**src/rtl/hc165_pkg.sv**
```systemverilog
// Shared types and sizing helpers for the 74HC165 chain scan controller.
package hc165_pkg;

    typedef enum logic [2:0] {
        IDLE     = 3'd0,
        LOAD     = 3'd1,
        SHIFT_LO = 3'd2,
        SHIFT_HI = 3'd3,
        DONE     = 3'd4
    } state_e;

    function automatic int unsigned W(input int unsigned n_chips);
        return 8 * n_chips;
    endfunction

endpackage

```
**src/rtl/hc165_scan_ctrl_if.sv**
```systemverilog
// Chain pins plus game-side request/result signals of the scan controller.
interface hc165_scan_ctrl_if #(
    parameter int unsigned W = 16
);
    logic         START;
    logic         AUTO;
    logic         SER;
    logic         PL_n;
    logic         SCK;
    logic         CE_n;
    logic [W-1:0] DATA;
    logic         VALID;
    logic         CHG;
    logic         BUSY;

    modport master (
        input  START, AUTO, SER,
        output PL_n, SCK, CE_n, DATA, VALID, CHG, BUSY
    );

    modport slave (
        output START, AUTO, SER,
        input  PL_n, SCK, CE_n, DATA, VALID, CHG, BUSY
    );
endinterface

```
**src/rtl/hc165_phase_timer.sv**
```systemverilog
// Loadable down-counter; tc_c flags the last cycle of the loaded phase.
module hc165_phase_timer #(
    parameter int unsigned TW = 3
) (
    input  logic          clk,
    input  logic          rst,
    input  logic          load,
    input  logic [TW-1:0] val,
    output logic          tc_c
);
    logic [TW-1:0] cnt;

    always_ff @(posedge clk) begin
        if (rst) begin
            cnt <= '0;
        end else if (load) begin
            cnt <= val;
        end else if (cnt != '0) begin
            cnt <= cnt - TW'(1);
        end
    end

    assign tc_c = (cnt == '0);
endmodule

```
**src/rtl/hc165_scan_ctrl.sv**
```systemverilog
// Scans a daisy-chain of 74HC165s and presents the assembled word with VALID/CHG strobes.
module hc165_scan_ctrl
    import hc165_pkg::*;
#(
    parameter int unsigned N_CHIPS   = 2,
    parameter int unsigned CLK_DIV   = 4,
    parameter int unsigned PL_CYCLES = 2
) (
    input  logic                CLK,
    input  logic                RST,
    hc165_scan_ctrl_if.master   bus
);
    localparam int unsigned DW   = W(N_CHIPS);
    localparam int unsigned CW   = $clog2(DW);
    localparam int unsigned TMAX = (CLK_DIV > PL_CYCLES) ? CLK_DIV : PL_CYCLES;
    localparam int unsigned TW   = $clog2(TMAX + 1);

    state_e          state;
    state_e          state_nx;
    logic [CW-1:0]   bit_cnt;
    logic [DW-1:0]   shreg;
    logic            tmr_load;
    logic [TW-1:0]   tmr_val;
    logic            tmr_tc_c;

    // Timer is loaded with (phase length - 1) on entry to each timed phase.
    hc165_phase_timer #(.TW(TW)) u_timer (
        .clk  (CLK),
        .rst  (RST),
        .load (tmr_load),
        .val  (tmr_val),
        .tc_c (tmr_tc_c)
    );

    always_comb begin
        state_nx = state;
        tmr_load = 1'b0;
        tmr_val  = '0;
        case (state)
            IDLE: begin
                if (bus.START || bus.AUTO) begin
                    state_nx = LOAD;
                    tmr_load = 1'b1;
                    tmr_val  = TW'(PL_CYCLES - 1);
                end
            end
            LOAD, SHIFT_LO: begin
                if (tmr_tc_c) begin
                    state_nx = (state == LOAD) ? SHIFT_LO : SHIFT_HI;
                    tmr_load = 1'b1;
                    tmr_val  = TW'(CLK_DIV - 1);
                end
            end
            SHIFT_HI: begin
                if (tmr_tc_c) begin
                    if (bit_cnt == CW'(DW - 1)) begin
                        state_nx = DONE;
                    end else begin
                        state_nx = SHIFT_LO;
                        tmr_load = 1'b1;
                        tmr_val  = TW'(CLK_DIV - 1);
                    end
                end
            end
            DONE: begin
                if (bus.AUTO) begin
                    state_nx = LOAD;
                    tmr_load = 1'b1;
                    tmr_val  = TW'(PL_CYCLES - 1);
                end else begin
                    state_nx = IDLE;
                end
            end
            default: state_nx = IDLE;
        endcase
    end

    // Outputs are registered from the next state so they line up with the state they describe.
    always_ff @(posedge CLK) begin
        if (RST) begin
            state     <= IDLE;
            bit_cnt   <= '0;
            shreg     <= '0;
            bus.PL_n  <= 1'b1;
            bus.SCK   <= 1'b0;
            bus.CE_n  <= 1'b1;
            bus.DATA  <= '0;
            bus.VALID <= 1'b0;
            bus.CHG   <= 1'b0;
            bus.BUSY  <= 1'b0;
        end else begin
            state <= state_nx;
            if (state == LOAD) begin
                bit_cnt <= '0;
            end else if (state == SHIFT_HI && tmr_tc_c && bit_cnt != CW'(DW - 1)) begin
                bit_cnt <= bit_cnt + CW'(1);
            end
            // First-sampled bit ends up in the MSB after DW samples.
            if (state == SHIFT_LO && tmr_tc_c) begin
                shreg <= {shreg[DW-2:0], bus.SER};
            end
            bus.PL_n  <= (state_nx != LOAD);
            bus.SCK   <= (state_nx == SHIFT_HI);
            bus.CE_n  <= !(state_nx == SHIFT_LO || state_nx == SHIFT_HI);
            bus.BUSY  <= (state_nx != IDLE);
            bus.VALID <= (state_nx == DONE);
            bus.CHG   <= (state_nx == DONE) && (shreg != bus.DATA);
            if (state_nx == DONE) begin
                bus.DATA <= shreg;
            end
        end
    end
endmodule

```
**src/flat_wrapper.sv**
```systemverilog
// flat-port wrapper written by rule: the top's interface ports become plain ports
module hc165_scan_ctrl_flat import hc165_pkg::*;
#(
    parameter int unsigned N_CHIPS   = 2,
    parameter int unsigned CLK_DIV   = 4,
    parameter int unsigned PL_CYCLES = 2
)
  (CLK, RST, bus_START, bus_AUTO, bus_SER, bus_PL_n, bus_SCK, bus_CE_n, bus_DATA, bus_VALID, bus_CHG, bus_BUSY);
  hc165_scan_ctrl_if #(.W(16)) bus_i ();
  input  logic CLK;
  input  logic RST;
  input wire logic [$bits(bus_i.START)-1:0] bus_START;
  input wire logic [$bits(bus_i.AUTO)-1:0] bus_AUTO;
  input wire logic [$bits(bus_i.SER)-1:0] bus_SER;
  output wire logic [$bits(bus_i.PL_n)-1:0] bus_PL_n;
  output wire logic [$bits(bus_i.SCK)-1:0] bus_SCK;
  output wire logic [$bits(bus_i.CE_n)-1:0] bus_CE_n;
  output wire logic [$bits(bus_i.DATA)-1:0] bus_DATA;
  output wire logic [$bits(bus_i.VALID)-1:0] bus_VALID;
  output wire logic [$bits(bus_i.CHG)-1:0] bus_CHG;
  output wire logic [$bits(bus_i.BUSY)-1:0] bus_BUSY;
  assign bus_i.START = bus_START;
  assign bus_i.AUTO = bus_AUTO;
  assign bus_i.SER = bus_SER;
  assign bus_PL_n = bus_i.PL_n;
  assign bus_SCK = bus_i.SCK;
  assign bus_CE_n = bus_i.CE_n;
  assign bus_DATA = bus_i.DATA;
  assign bus_VALID = bus_i.VALID;
  assign bus_CHG = bus_i.CHG;
  assign bus_BUSY = bus_i.BUSY;
  hc165_scan_ctrl #(.N_CHIPS(N_CHIPS), .CLK_DIV(CLK_DIV), .PL_CYCLES(PL_CYCLES)) u_core (.CLK(CLK), .RST(RST), .bus(bus_i));
endmodule
```
**config.mk**
```make
export PLATFORM = ihp-sg13g2
export DESIGN_NAME = hc165_scan_ctrl_flat
export DESIGN_NICKNAME = d
export VERILOG_FILES = /design/src/rtl/hc165_pkg.sv /design/src/rtl/hc165_scan_ctrl_if.sv /design/src/rtl/hc165_phase_timer.sv /design/src/rtl/hc165_scan_ctrl.sv /design/src/flat_wrapper.sv
export SDC_FILE = /design/constraint.sdc
export NUM_CORES = 1
export LEC_CHECK = 0
export ABC_AREA = 1
export BUFFER_PORTS_ARGS = -buffer_cell sg13g2_buf_4
export CAP_MARGIN = 20
export CORE_UTILIZATION = 45
export DETAILED_ROUTE_END_ITERATION = 10
export PLACE_DENSITY = 0.68
export SLEW_MARGIN = 20
export SYNTH_ARGS = -nofsm -noshare
export SYNTH_HDL_FRONTEND = slang
export SYNTH_SLANG_ARGS = --single-unit
```
**constraint.sdc**
```tcl
create_clock -name CLK -period 1 [get_ports CLK]
set_input_delay 0.25 -clock CLK [delete_from_list [all_inputs] [get_ports CLK]]
set_output_delay 0.25 -clock CLK [all_outputs]
set_load 0.02 [all_outputs]
```
==> results.ini, run 1 <==
[run_status]
status=finished with violations
violations=setup timing

[placement]
dp_hpwl_um=5628
port_buffers=26
placedCellCount=355
gp_congestion=0.4748

[synthesis]
ys_types=27
ys_ff_latch=47
synth_top_flop_cell=dfrbpq_1
netlist.top_cell.by_area=dfrbpq_1
synth_area_um2=4182
synth_top_area_frac=0.5506
synthTopCellsByArea=dfrbpq_1 55%, nand2_1 6.9%, a21oi_1 5.9%, inv_1 4.6%, o21ai_1 4.1%
ys.warnings.count=1
syn_inst=257
yosysSeqAreaShare=0.5506
avgSynthCellArea_um2=16.27

[clock_tree]
htree_levels=3
clock_path_buffers=2
cts_tree=built
cts_root_buf=buf_4
cts.sinks=47
cts_made_buffers=9
cts.reportedPaths.clkPinSlew_ns=0.05
cts_hold_buf=0
insertion_delay_ns=0.22

[layout]
drive_above_1_share=0.3065
fin_nets=391
n_antenna_cell=0
final_common_cell=tiehi
stdcell_count=385
mostFrequentLayoutCells=47 x tiehi, 43 x dfrbpq_1, 37 x buf_1
area_growth_pct=35.75

[die]
core_area_um2=9072
num_tap_cells=0
rows=25
io_pins=27
start_util=0.4610
die_height_um=131.4
die_w_um=131.4
dieArea_um2=17270

[global_routing]
groute.usage.overall=0.06161
first_global_vias=1955
grt_pass1_wl_um=11860
antenna_found_initial=0
grt_max_degree=9
overflow=0

[sta]
layout_setup_ws_ns=-0.06555
finalClockSkew_ns=0.003597
period_minus_slack_ns=1.066
rsz0062_at_grt=yes
hold_viol_final=0
post-route-period-util=1.066
finalMaxSlewViolations=0
drv_fanout=0
worst_pin_slew_ns=0.2165
setup_viol=33
maxSlewHeadroom=0.9137
tns_ns=-0.8599
fmax_mhz=938.5

[setup_path]
cp-start-kind=flop
crit_required_ns=1.10
crit_path_cell_trace=nor2_2, nand3_1, nor2b_2, buf_2, nand2_2, buf_2, nand4_1, nand2_1, nor2b_1
crit_fanout=3
arrival_ns=1.17
worstSetupStartpoint=u_core.u_timer.cnt[0]
slowest_stage=dfrbpq_2
crit_type=flop to flop
crit_path_end_kind=flop
cpMostUsedCell=buf_2
r2r_start=u_core.u_timer.cnt[0]
slowest_delay_ns=0.19

[drt]
drc=0
postRouteAntennaNets=0
wl_metal4_um=148
postRouteWirelength_um=7347
vias=1933
avgViaCountPerCell=5.021
drt-initial-drc-count=97
wl_metal2_um=4281
drtPass1Iterations=4
wl_metal3_um=2917
wl_per_cell_um=19.08

[pwr]
power_density_nw_per_um2=930.2
p_leak_nw=240.7
vdd_drop_max_mv=8.369

[flow_run]
drv_cap=0

[min_path]
min_from=RST
hp-class=primary input to flop

[per-stage QoR]
step	hold slack, ns	setup slack, ns	power [W]	instance area [µm²]	utilization
final	0.1821	-0.06555	0.005281	5677	0.6258
after global routing	0.1591	-0.1463	0.005574	5677	0.6258
after CTS	0.1721	-0.06169	0.005098	5467	0.6026
after global placement	0.2761	-0.06571	0.004242	5106	0.5628
after floorplan	0.2621	0.03197	0.003842	4516	-
after detailed placement	0.2972	-0.07109	0.004268	5106	0.5628
[worst paths after layout]
path	cells after the start	to	slack (ns)
worst max-delay path	9	u_core.u_timer.cnt[1]	-0.07
worst min-delay path	2	u_core.state[0]	0.18
worst max register to register	9	u_core.u_timer.cnt[1]	-0.07
worst min register to register	2	u_core.u_timer.cnt[2]	0.31
[metal layers]
| layer | global-route usage | share of wire | up-vias |
|---|---|---|---|
| Metal1 | - | - | 1081 |
| Metal2 | 0.1692 | 0.58 | 821 |
| Metal3 | 0.08791 | 0.40 | 31 |
| Metal4 | 0 | 0.020 | 0 |
| Metal5 | 0 | 0 | - |
[state kept, by name, summed over array words and instances (netlist names)]
signal	flops
u_core.bus.PL_n	1
u_core.state	3
u_core.bus.CE_n	1
u_core.bus.BUSY	1
u_core.shreg	16
u_core.bus.SCK	1
u_core.bus.CHG	1
u_core.u_timer.cnt	3
u_core.bit_cnt	4
u_core.bus.DATA	16
[power by group]
group          switching, W  internal [W]
Clock              0.000388      0.000334
Sequential         0.000145       0.00294
Combinational      0.000774      0.000696
Total               0.00131       0.00397
[logic make-up (layout without fill, tap and decap cells)]
logic type      Yosys count  after routing  share of synthesized area
buf+inv                  46            128                    0.07506
simple gates             91             91                     0.1861
flops                    47             47                     0.5506
other cells               1             47                   0.001735
compound gates           60             60                     0.1449
xor+xnor                 12             12                    0.04165
[synthesized netlist by cell type (all sizes together), types with 4 or more instances]
master and count:
nor2b 5, nand2 52, buf 10, nor3 6, nand3 7, dfrbpq 47
o21ai 19, a22oi 4, inv 36, nor2 14, a21oi 37, xor2 10
[layout make-up]
cell class | count | area [µm²]
Fill cell | 498 | 3395
Sequential cell | 47 | 2310
Multi-Input combinational cell | 163 | 1693
Timing Repair Buffer | 82 | 990.7
Tie cell | 47 | 341.1
Inverter | 36 | 206.8
Clock buffer | 9 | 130.6
Clock inverter | 1 | 5.443
[worst max-delay path, delay by kind of cell (launching register included)]
family | cells | cell delay [ns]
flip-flops | 1 | 0.19
AND/OR/NAND/NOR | 7 | 0.55
buffers and inverters | 2 | 0.20
[repair_timing]
| item | CTS | global route |
|---|---|---|
| endpoints found under the setup margin | 33 | 46 |
| pin swaps | 8 | 15 |
| endpoints found under the hold margin | 0 | 0 |
| resized for setup | 23 | 32 |
| setup buffers | 12 | 10 |
No activity file was read; power rests on OpenSTA's default activity.
==> run 2, diff against run 1 <==
--- a/config.mk
+++ b/config.mk
@@ -11,6 +11,7 @@
 export CORE_UTILIZATION = 45
 export DETAILED_ROUTE_END_ITERATION = 10
 export PLACE_DENSITY = 0.68
+export REMOVE_ABC_BUFFERS = 1
 export SLEW_MARGIN = 20
 export SYNTH_ARGS = -nofsm -noshare
 export SYNTH_HDL_FRONTEND = slang
==> results.ini, run 2 (synthesis results as in run 1) <==
[run_status]
status=finished with violations
violations=setup timing

[clock_tree]
cts_made_buffers=9  ; unchanged
cts_tree=built
clock_path_buffers=2  ; unchanged
insertion_delay_ns=0.23  ; about the same
cts_hold_buf=0  ; unchanged
htree_levels=3  ; unchanged
cts.reportedPaths.clkPinSlew_ns=0.05  ; about the same
cts_root_buf=buf_4
cts.sinks=47  ; unchanged

[pwr]
power_density_nw_per_um2=949.0  ; +2.0%
combPwrFrac=0.289  ; +0.011
p_int_w=0.004057  ; +2.1%
swShare=0.2475  ; about the same
p_leak_nw=247.4  ; +2.8%
vdd_drop_max_mv=9.082  ; +8.5%
switchingPower_w=0.001334  ; +2.0%
clockPowerShare=0.136  ; about the same
seqPwrFrac=0.575  ; -0.010

[global_routing]
antenna_found_initial=0  ; unchanged
overflow=0  ; unchanged
grt_max_degree=9  ; unchanged
grt_pass1_wl_um=11200  ; -5.6%
groute.usage.overall=0.05856  ; -0.003051
first_global_vias=1879  ; -3.9%

[placement]
dp_hpwl_um=5338  ; -5.2%
placed_area_um2=5060  ; -0.89%
gp_congestion=0.4548  ; -4.2%
placedCellCount=348  ; -2.0%
port_buffers=26  ; unchanged

[sta]
worst_pin_slew_ns=0.2468  ; +0.03032 ns
setup_viol=8  ; -76%
rsz0062_at_grt=yes
maxSlewHeadroom=0.9016  ; -0.01209
finalMaxSlewViolations=0  ; unchanged
drv_fanout=0  ; unchanged
period_minus_slack_ns=1.027  ; -0.03848 ns
post-route-period-util=1.027  ; -0.03848
finalClockSkew_ns=0.005632  ; +0.002035 ns
hold_viol_final=0  ; unchanged
fmax_mhz=973.6  ; +3.7%
layout_setup_ws_ns=-0.02707  ; +0.03848 ns
hold_ws_ns=0.1863  ; +0.004152 ns

[die]
io_pins=27  ; unchanged
start_util=0.4610  ; unchanged
num_tap_cells=0  ; unchanged
core_area_um2=9072  ; unchanged
die_height_um=131.4  ; unchanged
die_w_um=131.4  ; unchanged
dieArea_um2=17270  ; unchanged
rows=25  ; unchanged

[drt]
avgViaCountPerCell=5.021  ; about the same
drc=0  ; unchanged
postRouteAntennaNets=0  ; unchanged
drt-initial-drc-count=88  ; -9.3%
drtPass1Iterations=4  ; unchanged
vias=1883  ; -2.6%
postRouteWirelength_um=7309  ; -0.52%
wl_per_cell_um=19.49  ; +2.1%

[layout]
final_common_cell=tiehi
area_growth_pct=35.84  ; about the same
fillers=469  ; -5.8%
n_antenna_cell=0  ; unchanged
top_regs=u_core.bus.DATA (16), u_core.shreg (16), u_core.bit_cnt (4)
stdcell_count=375  ; -2.6%
mostFrequentLayoutCells=47 x tiehi, 42 x dfrbpq_1, 37 x buf_4
final_core_util=0.6262  ; about the same
fin_nets=381  ; -2.6%
drive_above_1_share=0.3093  ; +0.002840
final_area_um2=5681  ; about the same

[setup_path]
crit_required_ns=1.12  ; +0.02 ns
crit_path_cell_trace=nor2_2, buf_2, nand2_2, buf_8, nand2_2, o21ai_1, nand2_1, buf_1, nand3_1, nor2b_1, nor2_1
arrival_ns=1.15  ; -0.02 ns
cpMostUsedCell=nand2_2
crit_fanout=4  ; +1
crit_path_end_kind=flop
crit_type=flop to flop
slowest_delay_ns=0.19  ; about the same
slowest_stage=dfrbpq_2
cp-start-kind=flop

[min_path]
hp-class=primary input to flop

[flow_run]
drv_cap=0  ; unchanged

-- run 2: path summary, 6_finish.rpt --
check,from,to,slack [ns],cells past startpoint
setup reg to reg,u_core.u_timer.cnt[0],u_core.bus.BUSY,-0.03,11
setup / recovery,u_core.u_timer.cnt[0],u_core.bus.BUSY,-0.03,11
hold reg to reg,u_core.u_timer.cnt[2],u_core.u_timer.cnt[2],0.29,2
hold / removal,RST,u_core.bus.DATA[1],0.19,2
-- run 2: per-layer routing --
metal   wire length, µm  GRT usage  up-vias
Metal5               23          0        -
Metal4              209          0        7
Metal3             2767    0.08566       33
Metal2             4309     0.1580      789
Metal1                -          -     1054
-- run 2: critical path: cells and delay by family (launching register included) --
family	cells	cell delay [ns]
AOI/OAI and AO/OA	1	0.05
and+or+nand+nor	7	0.42
DFF	1	0.19
buffers and inverters	3	0.26
-- run 2: power by group through the flow --
stage / sequential (W) / combinational [W] / clock (W)
floorplan: 0.00313 / 0.000670 / 0
global placement: 0.00311 / 0.00111 / 0
detailed placement: 0.00312 / 0.00112 / 0
CTS: 0.00309 / 0.00119 / 0.000762
global route: 0.00312 / 0.00171 / 0.000825
finish: 0.00310 / 0.00156 / 0.000734
-- run 2: per-stage QoR --
| step | total power, W | worst slack (ns) | TNS (ns) |
|---|---|---|---|
| detailed placement | 0.004239 | -0.09030 | -1.752 |
| global route | 0.005663 | -0.1118 | -2.953 |
| floorplan | 0.003801 | -0.2786 | -4.939 |
| CTS | 0.005052 | -0.04773 | -0.6799 |
| finish | 0.005391 | -0.02707 | -0.09508 |
| global placement | 0.004221 | -0.09529 | -1.051 |
-- run 2: final cells by class --
| type | count | area [µm²] | area share |
|---|---|---|---|
| Inverter | 36 | 206.8 | 0.03641 |
| Multi-Input combinational cell | 163 | 1682 | 0.2961 |
| Sequential cell | 47 | 2312 | 0.4069 |
| Clock buffer | 9 | 130.6 | 0.02300 |
| Tie cell | 47 | 341.1 | 0.06004 |
| Timing Repair Buffer | 72 | 1003 | 0.1766 |
| Clock inverter | 1 | 5.443 | 0.0009582 |
-- run 2: repair_timing --
action | in CTS | in global routing
setup buffers | 8 | 12
setup endpoints to repair | 38 | 47
pin swaps | 7 | 17
gates resized for setup | 17 | 41
==> run 3, diff against run 2 <==
--- a/config.mk
+++ b/config.mk
@@ -5,7 +5,6 @@
 export SDC_FILE = /design/constraint.sdc
 export NUM_CORES = 1
 export LEC_CHECK = 0
-export ABC_AREA = 1
 export BUFFER_PORTS_ARGS = -buffer_cell sg13g2_buf_4
 export CAP_MARGIN = 20
 export CORE_UTILIZATION = 45
==> constraint.sdc (replaced) <==
create_clock -name CLK -period 0.8 [get_ports CLK]
set_input_delay 0.2 -clock CLK [delete_from_list [all_inputs] [get_ports CLK]]
set_output_delay 0.2 -clock CLK [all_outputs]
set_load 0.02 [all_outputs]
==> results.ini, run 3 <==
[global_routing]
antenna_found_initial=0  ; unchanged
groute.usage.overall=0.06507  ; +0.006512
grt_pass1_wl_um=12460  ; +11%
grt_max_degree=9  ; unchanged
first_global_vias=2093  ; +11%
overflow=0  ; unchanged

[clock_tree]
clock_path_buffers=2  ; unchanged
htree_levels=3  ; unchanged
insertion_delay_ns=0.23  ; about the same
cts_root_buf=buf_4
cts.sinks=47  ; unchanged
cts.reportedPaths.clkPinSlew_ns=0.05  ; about the same
cts_made_buffers=9  ; unchanged
cts_tree=built

[drt]
avgViaCountPerCell=5.077  ; +1.1%
postRouteWirelength_um=8450  ; +16%
drtPass1Iterations=4  ; unchanged
drc=0  ; unchanged
postRouteAntennaNets=0  ; unchanged
wl_per_cell_um=20.46  ; +5.0%
drt-initial-drc-count=89  ; +1.1%
vias=2097  ; +11%

[die]
start_util=0.4728  ; +0.01179
dieArea_um2=16820  ; -2.6%
die_w_um=129.7  ; -1.3%
num_tap_cells=0  ; unchanged
rows=24  ; -4.0%
core_area_um2=8535  ; -5.9%
io_pins=27  ; unchanged
die_height_um=129.7  ; -1.3%

[sta]
finalMaxSlewViolations=0  ; unchanged
post-route-period-util=1.305  ; +0.2782
period_minus_slack_ns=1.044  ; +0.01714 ns
maxSlewHeadroom=0.9022  ; about the same
fmax_mhz=957.7  ; -1.6%
drv_fanout=0  ; unchanged
worst_pin_slew_ns=0.2452  ; -0.001551 ns
hold_viol_final=0  ; unchanged
finalClockSkew_ns=0.007569  ; +0.001937 ns
hold_ws_ns=0.1436  ; -0.04262 ns
layout_setup_ws_ns=-0.2442  ; -0.2171 ns
rsz0062_at_grt=yes
setup_viol=47  ; +39

[min_path]
min_path_cells=3  ; +1
min_from=bus_SER
hold_end=u_core.shreg[0]
hp-class=primary input to flop

[layout]
top_regs=u_core.bus.DATA (16), u_core.shreg (16), u_core.bit_cnt (4)
final_area_um2=6733  ; +19%
drive_above_1_share=0.4165  ; +0.1071
final_core_util=0.7889  ; +0.1627
mostFrequentLayoutCells=51 x buf_1, 47 x tiehi, 39 x buf_8
n_antenna_cell=0  ; unchanged
final_common_cell=buf_1
fin_nets=419  ; +10%
area_growth_pct=66.86

[synthesis]
netlist.top_cell.by_area=dfrbpq_1
synth_area_um2=4035  ; -3.5%
avgSynthCellArea_um2=17.32  ; +6.4%
ys_ff_latch=47  ; unchanged
synthTopCellsByArea=dfrbpq_1 57%, nand2_1 8.8%, a21oi_1 8.8%, xor2_1 6.1%, nand2b_1 4.3%
ys_types=27  ; unchanged
ys.warnings.count=1  ; unchanged
synth_common_cells=49 x nand2_1, 47 x dfrbpq_1, 39 x a21oi_1, 19 x nand2b_1, 17 x xor2_1
synth_top_area_frac=0.5706  ; +0.02003
synth_top_flop_cell=dfrbpq_1
yosysSeqAreaShare=0.5706  ; +0.02003
yosys.cell_count.top_type=nand2_1
syn_inst=233  ; -9.3%

[setup_path]
crit_path_end_kind=flop
r2r_start=u_core.u_timer.cnt[2]
crit_required_ns=0.91  ; -0.21 ns
cp-start-kind=flop
arrival_ns=1.15  ; about the same
rrSetupSlack_ns=-0.24  ; -0.22 ns
ff2ff_path_depth=7  ; -4
regToRegEndpoint=u_core.state[0]
crit_fanout=6  ; +2
crit_type=flop to flop

[pwr]
p_int_w=0.004106  ; +1.2%
clockPowerShare=0.182  ; +0.046
swShare=0.1880  ; -0.05943
p_leak_nw=183.1  ; -26%
vdd_drop_max_mv=12.15  ; +34%
seqPwrFrac=0.658  ; +0.083
combPwrFrac=0.159  ; -0.130
power_density_nw_per_um2=751.1  ; -21%
switchingPower_w=0.0009510  ; -29%

[placement]
placed_area_um2=5365  ; +6.0%
port_buffers=26  ; unchanged
gp_congestion=0.4668  ; +2.6%
dp_hpwl_um=5688  ; +6.6%

[run_status]
violations=setup timing
status=finished with violations

[flow_run]
drv_cap=0  ; unchanged

run 3: cell count changes after synthesis, moves of 6 or more:
cell,delta
nand2b_1,+17
o21ai_1,-17
inv_1,-27
xor2_1,+7
nand3_1,-6
a21oi_1,+12
nand2_1,+9
nand2_2,-12
a21oi_2,-10
run 3: kinds of logic after synthesis:
kind of cell           Yosys count  share of synthesized area
AO/OA/AOI/OAI                   41                    0.09218
XOR/XNOR                        19                    0.06835
buffers and inverters           19                    0.03732
flip-flops                      47                     0.5706
other                            1                   0.001799
AND/OR/NAND/NOR                106                     0.2298
run 3: how the worst max path moves through the flow:
stage	from	end	cells after the start
after floorplan	u_core.state[2]	u_core.bus.CHG	4
after global placement	u_core.bit_cnt[2]	u_core.bus.DATA[4]	6
after detailed placement	u_core.u_timer.cnt[0]	u_core.bit_cnt[2]	5
after CTS	u_core.bit_cnt[3]	u_core.bus.DATA[14]	7
after global routing	u_core.u_timer.cnt[2]	u_core.state[0]	7
final	u_core.u_timer.cnt[2]	u_core.state[0]	7
run 3: what timing repair did:
| item | in CTS | in global routing |
|---|---|---|
| setup buffers | 19 | 16 |
| setup endpoints to repair | 64 | 64 |
| pin swaps | 17 | 28 |
| resized for setup | 93 | 72 |
| hold buffers | 0 | 0 |
run 3: stage by stage:
stage / TNS [ns] / setup WS (ns) / std cells / power (W)
global placement: -6.719 / -0.1896 / 375 / 0.003936
floorplan: -17.19 / -0.5316 / 268 / 0.003619
finish: -8.465 / -0.2442 / 413 / 0.005058
global route: -12.47 / -0.3330 / 413 / 0.005240
CTS: -7.245 / -0.1957 / 402 / 0.004971
detailed placement: -7.539 / -0.2092 / 375 / 0.003952
run 3: worst max-delay path, cell delays in order, from the launching register on:
cell and delay [ns]:
dfrbpq_2 0.19, or3_1 0.19, nor4_2 0.13, buf_4 0.15, buf_8 0.08, nor3_2 0.03
buf_2 0.10, nor2_2 0.06
run 3: routing by layer:
metal	wire length (µm)	vias up	track usage
Metal1	-	1129	-
Metal2	4950	913	0.1712
Metal3	3262	51	0.09848
Metal4	222	4	0
Metal5	14	-	0
run 3: final cells by class:
cell class | instances | area (µm²)
Clock buffer | 9 | 130.6
Clock inverter | 1 | 5.443
Fill cell | 328 | 1802
Inverter | 8 | 45.36
Multi-Input combinational cell | 166 | 1847
Sequential cell | 47 | 2341
Tie cell | 47 | 341.1
Timing Repair Buffer | 135 | 2023
run 3: power groups by stage:
stage | clock [W] | sequential, W | combinational, W
6_report | 0.000922 | 0.00333 | 0.000805
5_1_grt | 0.00104 | 0.00333 | 0.000869
4_1_cts | 0.000942 | 0.00333 | 0.000701
3_5_place_dp | 0 | 0.00336 | 0.000596
3_3_place_gp | 0 | 0.00335 | 0.000584
2_1_floorplan | 0 | 0.00339 | 0.000229
